`src/rtl/alu_tx_pkg.sv`:
```
// Shared types and frame constants for the ALU result UART transmitter.
// Frame length depends on ALU_RESULT_TX_PARITY_EN (adds one even-parity bit).
package alu_tx_pkg;

    localparam int unsigned DATA_BITS = 8;

`ifdef ALU_RESULT_TX_PARITY_EN
    localparam int unsigned FRAME_BITS = 11;
`else
    localparam int unsigned FRAME_BITS = 10;
`endif

    typedef enum logic [2:0] {
        StIdle,
        StStart,
        StData,
`ifdef ALU_RESULT_TX_PARITY_EN
        StParity,
`endif
        StStop
    } tx_state_e;

endpackage

```
`src/rtl/alu_result_tx_if.sv`:
```
// Valid/ready byte handshake between an ALU result producer and the UART transmitter.
interface alu_result_tx_if;
    import alu_tx_pkg::*;

    logic [DATA_BITS-1:0] tx_data;
    logic                 tx_valid;
    logic                 tx_ready;

    modport master (
        output tx_data,
        output tx_valid,
        input  tx_ready
    );

    modport slave (
        input  tx_data,
        input  tx_valid,
        output tx_ready
    );
endinterface

```
`src/rtl/alu_tx_baud_cnt.sv`:
```
// Bit-period counter: one-cycle bit_done pulse every CLKS_PER_BIT enabled cycles.
module alu_tx_baud_cnt #(
    parameter int unsigned CLKS_PER_BIT = 87
) (
    input  logic clk,
    input  logic rst,
    input  logic clear,
    input  logic en,
    output logic bit_done
);

    localparam int unsigned CntW = (CLKS_PER_BIT > 1) ? $clog2(CLKS_PER_BIT) : 1;
    localparam logic [CntW-1:0] CntLast = CntW'(CLKS_PER_BIT - 1);

    logic [CntW-1:0] cnt_q;

    always_ff @(posedge clk) begin
        if (rst || clear) begin
            cnt_q <= '0;
        end else if (en) begin
            if (cnt_q == CntLast) begin
                cnt_q <= '0;
            end else begin
                cnt_q <= cnt_q + 1'b1;
            end
        end
    end

    assign bit_done = en && (cnt_q == CntLast);

endmodule

```
`src/rtl/alu_result_tx.sv`:
```
// UART transmitter for ALU result bytes: 8N1 frames, or 8E1 when
// ALU_RESULT_TX_PARITY_EN is defined. Synchronous active-high reset.
module alu_result_tx
    import alu_tx_pkg::*;
#(
    parameter int unsigned CLKS_PER_BIT = 87
) (
    input  logic             clk,
    input  logic             rst,
    alu_result_tx_if.slave   bus,
    output logic             tx,
    output logic             busy
);

    localparam logic [2:0] LastBit = 3'(DATA_BITS - 1);

    tx_state_e            state_q;
    logic                 tx_q;
    logic [DATA_BITS-1:0] shift_q;
    logic [2:0]           bit_idx_q;
`ifdef ALU_RESULT_TX_PARITY_EN
    logic                 parity_q;
`endif

    logic accept;
    logic bit_done;

    assign bus.tx_ready = (state_q == StIdle);
    assign busy         = (state_q != StIdle);
    assign accept       = bus.tx_valid && (state_q == StIdle);
    assign tx           = tx_q;

    alu_tx_baud_cnt #(
        .CLKS_PER_BIT (CLKS_PER_BIT)
    ) u_baud_cnt (
        .clk      (clk),
        .rst      (rst),
        .clear    (accept),
        .en       (busy),
        .bit_done (bit_done)
    );

    // Line level is registered; each transition loads the next bit onto tx_q.
    always_ff @(posedge clk) begin
        if (rst) begin
            state_q   <= StIdle;
            tx_q      <= 1'b1;
            shift_q   <= '0;
            bit_idx_q <= '0;
`ifdef ALU_RESULT_TX_PARITY_EN
            parity_q  <= 1'b0;
`endif
        end else begin
            case (state_q)
                StIdle: begin
                    if (bus.tx_valid) begin
                        state_q   <= StStart;
                        tx_q      <= 1'b0;
                        shift_q   <= bus.tx_data;
                        bit_idx_q <= '0;
`ifdef ALU_RESULT_TX_PARITY_EN
                        parity_q  <= ^bus.tx_data;
`endif
                    end
                end
                StStart: begin
                    if (bit_done) begin
                        state_q <= StData;
                        tx_q    <= shift_q[0];
                        shift_q <= {1'b0, shift_q[DATA_BITS-1:1]};
                    end
                end
                StData: begin
                    if (bit_done) begin
                        // Index holds at the last bit; it is cleared on the next handshake.
                        if (bit_idx_q == LastBit) begin
`ifdef ALU_RESULT_TX_PARITY_EN
                            state_q <= StParity;
                            tx_q    <= parity_q;
`else
                            state_q <= StStop;
                            tx_q    <= 1'b1;
`endif
                        end else begin
                            bit_idx_q <= bit_idx_q + 1'b1;
                            tx_q      <= shift_q[0];
                            shift_q   <= {1'b0, shift_q[DATA_BITS-1:1]};
                        end
                    end
                end
`ifdef ALU_RESULT_TX_PARITY_EN
                StParity: begin
                    if (bit_done) begin
                        state_q <= StStop;
                        tx_q    <= 1'b1;
                    end
                end
`endif
                StStop: begin
                    if (bit_done) begin
                        state_q <= StIdle;
                        tx_q    <= 1'b1;
                    end
                end
                default: begin
                    state_q <= StIdle;
                    tx_q    <= 1'b1;
                end
            endcase
        end
    end

endmodule

```
`src/flat_wrapper.sv`:
```
// flat-port wrapper written by rule: the top's interface ports become plain ports
module alu_result_tx_flat import alu_tx_pkg::*;
#(
    parameter int unsigned CLKS_PER_BIT = 87
)
  (clk, rst, tx, busy, bus_tx_data, bus_tx_valid, bus_tx_ready);
  alu_result_tx_if bus_i ();
  input  logic clk;
  input  logic rst;
  output logic tx;
  output logic busy;
  input wire logic [$bits(bus_i.tx_data)-1:0] bus_tx_data;
  input wire logic [$bits(bus_i.tx_valid)-1:0] bus_tx_valid;
  output wire logic [$bits(bus_i.tx_ready)-1:0] bus_tx_ready;
  assign bus_i.tx_data = bus_tx_data;
  assign bus_i.tx_valid = bus_tx_valid;
  assign bus_tx_ready = bus_i.tx_ready;
  alu_result_tx #(.CLKS_PER_BIT(CLKS_PER_BIT)) u_core (.clk(clk), .rst(rst), .bus(bus_i), .tx(tx), .busy(busy));
endmodule
```
`config.mk`:
```
export PLATFORM = asap7
export DESIGN_NAME = alu_result_tx_flat
export DESIGN_NICKNAME = d
export VERILOG_FILES = /design/src/rtl/alu_tx_pkg.sv /design/src/rtl/alu_result_tx_if.sv /design/src/rtl/alu_tx_baud_cnt.sv /design/src/rtl/alu_result_tx.sv /design/src/flat_wrapper.sv
export SDC_FILE = /design/constraint.sdc
export NUM_CORES = 1
export LEC_CHECK = 0
export BUFFER_PORTS_ARGS = -buffer_cell BUFx4_ASAP7_75t_R
export CORE_ASPECT_RATIO = 1.75
export CORE_MARGIN = 1
export CORE_UTILIZATION = 50
export CORNER = BC
export DETAILED_ROUTE_END_ITERATION = 16
export PLACE_DENSITY = 0.78
export SYNTH_ARGS = -nofsm -noshare
export SYNTH_HDL_FRONTEND = slang
export SYNTH_SLANG_ARGS = --single-unit
```
`constraint.sdc`:
```
# times in ps, capacitances in fF
create_clock -name clk -period 230 [get_ports clk]
set_input_delay 46 -clock clk [delete_from_list [all_inputs] [get_ports clk]]
set_output_delay 46 -clock clk [all_outputs]
set_load 2 [all_outputs]
```
---- After elaboration in Yosys (flattened, before gate mapping) ----
Cells that the tools add are included.
storage, ports and cells
  flip-flop bits (word level) ............. 22
  latch bits .............................. 0
  bits in writable memories ............... 0
  ROM bits ................................ 0
  input bits .............................. 11
  logic and storage cells ................. 51
  memories ................................ 0
cells by class
  add/subtract/negate cells ............... 2
  multiply operators ...................... 0
  divide/modulo/power cells ............... 0
  magnitude comparators ................... 0
  eq/ne operators ......................... 11
  shifts and indexed selects .............. 0
  multiplexer cells ....................... 22
  bitwise logic cells ..................... 0
  reductions and logical operators ........ 11
operators with widths
  kind                 number
  $mux 8               4
  $mux 3               8
  $pmux 8 s3           1
  $pmux 3 s4           1
  $reduce_and 5->1     2
  $ne 2x1->1 const B   4
  $reduce_and 4->1     2
  $add 7x1->7 const B  1
  $eq 7x7->1 const B   1
  $mux 7               1
  $eq 3x2->1 const B   2
  $pmux 3 s2           1
  $reduce_bool 3->1    2
  $mux 1               5
  $ne 2x2->1 const B   2
  $pmux 1 s4           1
  $add 3x1->3 const B  1
  $eq 3x1->1 const B   1
  $eq 3x3->1 const B   1
  $logic_not 3->1      1
  $logic_and 1x1->1    2
  $reduce_bool 2->1    1
  $logic_or 1x1->1     1

---- Longest topological paths before layout ----
  depth in word-level cells ............... 4
  gate-level depth with buffers ........... 6

---- Cells and area by module ----
Synthesis repeated with hierarchy kept, for this count alone.
unflattened totals
  cells, all modules ...................... 125
  area total of the unflattened synthesis .. 16.607 um^2
modules (own cells, without submodules)
  module           times used  cells each  area an instance (um^2)  sequential area each (um^2)
  alu_result_tx    1           89          11.795                   4.082
  alu_tx_baud_cnt  1           36          4.811                    2.041

---- Worst setup path after synthesis ----
Ideal clock, no wire load.
  path kind ............................... register to register
  from .................................... reg u_core.u_baud_cnt.cnt_q[2]
  to ...................................... reg u_core.shift_q[4]
  setup time .............................. 7.8 ps
  arrival time ............................ 184.5 ps
  required time ........................... 222.2 ps
  setup slack ............................. 37.7 ps
  stages on the path, launching flop included .. 6
  path buffers ............................ 1
  clock period less this slack ............ 192.3 ps
  path through ............................ DFFHQNx1 -> OR4x1 -> OR5x1 -> BUFx6f -> OA211x2 -> AO21x2
on the way
  longest elaborated chain between the ends .. 4
RTL lines
  element                       line                   source
  from (decl)                   alu_tx_baud_cnt.sv:15  logic [CntW-1:0] cnt_q;
  from (signal assigned)        alu_tx_baud_cnt.sv:24  cnt_q <= cnt_q + 1'b1;
  $eq 7x7->1 *                  alu_tx_baud_cnt.sv:29  assign bit_done = en && (cnt_q == CntLast);
  $logic_and 1x1->1 *           alu_tx_baud_cnt.sv:29
  $ne 2x1->1 (no line)          n/a
  $reduce_and 5->1 (no line) *  n/a
  to (signal assigned)          alu_result_tx.sv:59    shift_q <= bus.tx_data;
  to (signal assigned)          alu_result_tx.sv:70    shift_q <= {1'b0, shift_q[DATA_BITS-1:1]};
  to (signal assigned)          alu_result_tx.sv:87    shift_q <= {1'b0, shift_q[DATA_BITS-1:1]};
  to (decl)                     alu_result_tx.sv:19    logic [DATA_BITS-1:0] shift_q;
Mark *: on every way between the ends. The rest lies on a longest branch, timed or not.
A chain may end at the register's enable or synchronous reset.

---- Worst setup path after layout ----
  from .................................... reg u_core.u_baud_cnt.cnt_q[6]
  to ...................................... reg u_core.shift_q[3]
The elaborated chain is that of the path after synthesis.

==> summary.txt <==
Synth
  – Mapped cell area: 17.2 um^2
  – Most frequent cell after synthesis: DFFHQNx1
  – Synth Warn #: 1
  – Top post-synthesis cells by count: DFFHQNx1, NAND2x1, OA211x2
  – Ranking of synthesized cells by area: DFFHQNx1, OA211x2, AOI211x1
  – Yosys cell types: 25
  – Seq/Total Area, Yosys: 0.356
  – Register bit total from synthesis: 21
  – Ys async rst share: 0
  – Synth Net Count: 139
  – Syn avg cell area: 0.134 um^2
  – Post-Synthesis Cells: 128
  – Yosys top cell area share: 0.356
  – Synth Flop Type: DFFHQNx1
  – Cell taking the most area after synthesis: DFFHQNx1

Hold path
  – Hold Startpoint: rst
  – Hold WC Path Type: in2reg

Job
  – Max cap viols: 0

Global route
  – Number of global-route vias before repair: 1201
  – Tot GR Track Use: 0.0605
  – First-pass GRT wire length: 495 um
  – GRT Residual Overflow: 0
  – Largest net degree at the start of global routing: 16

Finish
  – Share of layout cells above drive strength 1: 0.383
  – Layout area overhead: 16.7%
  – Filler instances: 191
  – Nets: 153
  – N_diodes: 0

Placed design
  – HPWL after DPL: 237 um
  – RePlAce Congestion: 0.518
  – IO buf count: 13

Floorplanning
  – DIE HEIGHT: 9.76 um
  – Starting Density: 0.520
  – DIE AREA: 62.8 um^2
  – # IOs: 14
  – DIE WIDTH: 6.43 um
  – # rows: 28
  – Core ar.: 33.1 um^2

Worst setup path
  – Crit path buffers/inverters: 0
  – Startpoint Class: flop
  – Crit path DAT: 228 ps
  – CP Capture Type: flop
  – Reg2Reg Depth: 4
  – Largest stage delay on the critical path: 55 ps
  – CP top delay family: simple AND/OR/NAND/NOR gates
  – Crit path from: u_core.u_baud_cnt.cnt_q[6]
  – Worst reg2reg path endpoint: u_core.shift_q[3]
  – CP cell instances: OR4x1 > OR5x1 > OA211x2 > AOI211x1
  – Critical Path RT: 253 ps
  – Crit Path Class: reg2reg
  – Critical Path End: u_core.shift_q[3]
  – Levels on crit path: 4
  – Critical path's slowest cell: OR5x1
  – Worst reg2reg path startpoint: u_core.u_baud_cnt.cnt_q[6]
  – Critical path fanouts, max: 11
  – R2r setup slk: 26 ps

Timing
  – Crit share post-route: 0.889
  – Unrepaired setup endpoints after global routing: false
  – Hold Fails Final Rpt: 0
  – Slew headroom: 0.791
  – Worst-margin pin slew: 66.8 ps
  – Final Max Tran Viols: 0
  – Peak Freq: 4890 MHz
  – Worst Skew: 3.65 ps
  – Setup TNS: 0 ps
  – Finish-stage setup viols: 0
  – Fin crit period: 204 ps

Clock network
  – Hold-fix buffers, CTS: 0
  – CTS tree: built
  – TritonCTS Buffers: 3
  – Post-CTS Setup Bufs: 0
  – Clk sink count: 21
  – CTS clk-pin slew, worst paths: 27 ps
  – Root buffer cell: BUFx2
  – Post_cts resized: 0
  – Number of H-tree levels: 1
  – Clock network latency to the later pin of the worst-skew pair: 35 ps
  – Worst-case clock buffer depth: 2

Power and ir drop
  – VDD IR max: 3780 uV
  – Pwr dens: 13200 nW/um^2
  – Leak: 11.4 nW
  – Tot Pwr: 0.000264 W

Detailed routing
  – Drt via density: 6.03
  – Drt pass-1 iters: 2
  – Routed wire length: 297 um
  – Initial DRC count: 15
  – Drt drc: 0
  – ANT nets after route: 0
  – Routed WL per cell: 1.51 um
  – Vias: 1187

Outcome
  – Status: completed
==> routing by layer <==
metal	global-route usage	routed length, um	up-vias
M6	0	0	0
M4	0.0208	21	9
M3	0.141	169	57
M2	0.105	99	637
M1	-	-	484
M7	0	0	-
M5	0.0220	8	0
==> kinds of logic (layout without fill, tap and decap cells) <==
logic type,Yosys count,after routing,synth area share
XOR/XNOR,6,6,0.0560
AND/OR/NAND/NOR,47,47,0.256
AO/OA/AOI/OAI,39,39,0.271
buffers and inverters,15,28,0.0602
flip-flops,21,21,0.356
==> cells in the final DEF (no fill, tap or decap), types with 3 or more instances in the layout <==
master / instances
OA211x2: 10
NOR2x1: 6
OR3x1: 8
OA21x2: 8
OAI21x1: 4
AND2x2: 7
AOI211x1: 6
AO21x1: 7
NAND2x1: 10
BUFx3: 4
INVx1: 7
XOR2x2: 3
AND3x1: 7
BUFx4: 13
BUFx2: 4
DFFHQNx1: 21
XNOR2x2: 3
==> stage by stage <==
stage	util	area [um^2]	hold slack, ps	worst slack [ps]	instances
after floorplan	-	17.2	40.0	37.7	128
after global placement	0.598	19.8	41.4	31.4	193
after detailed placement	0.598	19.8	43.1	28.9	193
after CTS	0.607	20.1	26.7	27.5	197
after global routing	0.607	20.1	25.6	20.3	197
final	0.607	20.1	26.1	25.6	197
==> registers in the layout, indices dropped and copies added, names as in the netlist <==
register and flops:
u_core.bit_idx_q 3, u_core.shift_q 8, u_core.state_q 2, u_core.tx 1, u_core.u_baud_cnt.cnt_q 7
==> where the power goes <==
| group | total (W) | leakage, nW | internal [W] | switching [W] |
|---|---|---|---|---|
| combinational | 0.0000503 | 7.84 | 0.0000275 | 0.0000228 |
| clock | 0.0000658 | 0.174 | 0.0000233 | 0.0000425 |
| sequential | 0.000148 | 3.40 | 0.000144 | 0.00000442 |
| total | 0.000264 | 11.4 | 0.000194 | 0.0000697 |
==> worst min path at each step <==
| stage | endpoint | cells past startpoint |
|---|---|---|
| 3_3_place_gp | u_core.bit_idx_q[2] | 1 |
| 3_5_place_dp | u_core.bit_idx_q[2] | 1 |
| 6_report | u_core.shift_q[5] | 2 |
| 2_1_floorplan | u_core.bit_idx_q[2] | 1 |
| 5_1_grt | u_core.shift_q[5] | 2 |
| 4_1_cts | u_core.shift_q[5] | 2 |
==> area by class of cell <==
cell class	instances	area, um^2	share of cell area
clock buffers	4	0.292	0.0145
inverters	7	0.306	0.0153
multi-input cells	92	10.0	0.500
flip-flops and latches	21	6.12	0.305
well taps	56	1.63	0.0814
repair buffers	17	1.68	0.0836
Power figures use the tool's default switching activity.
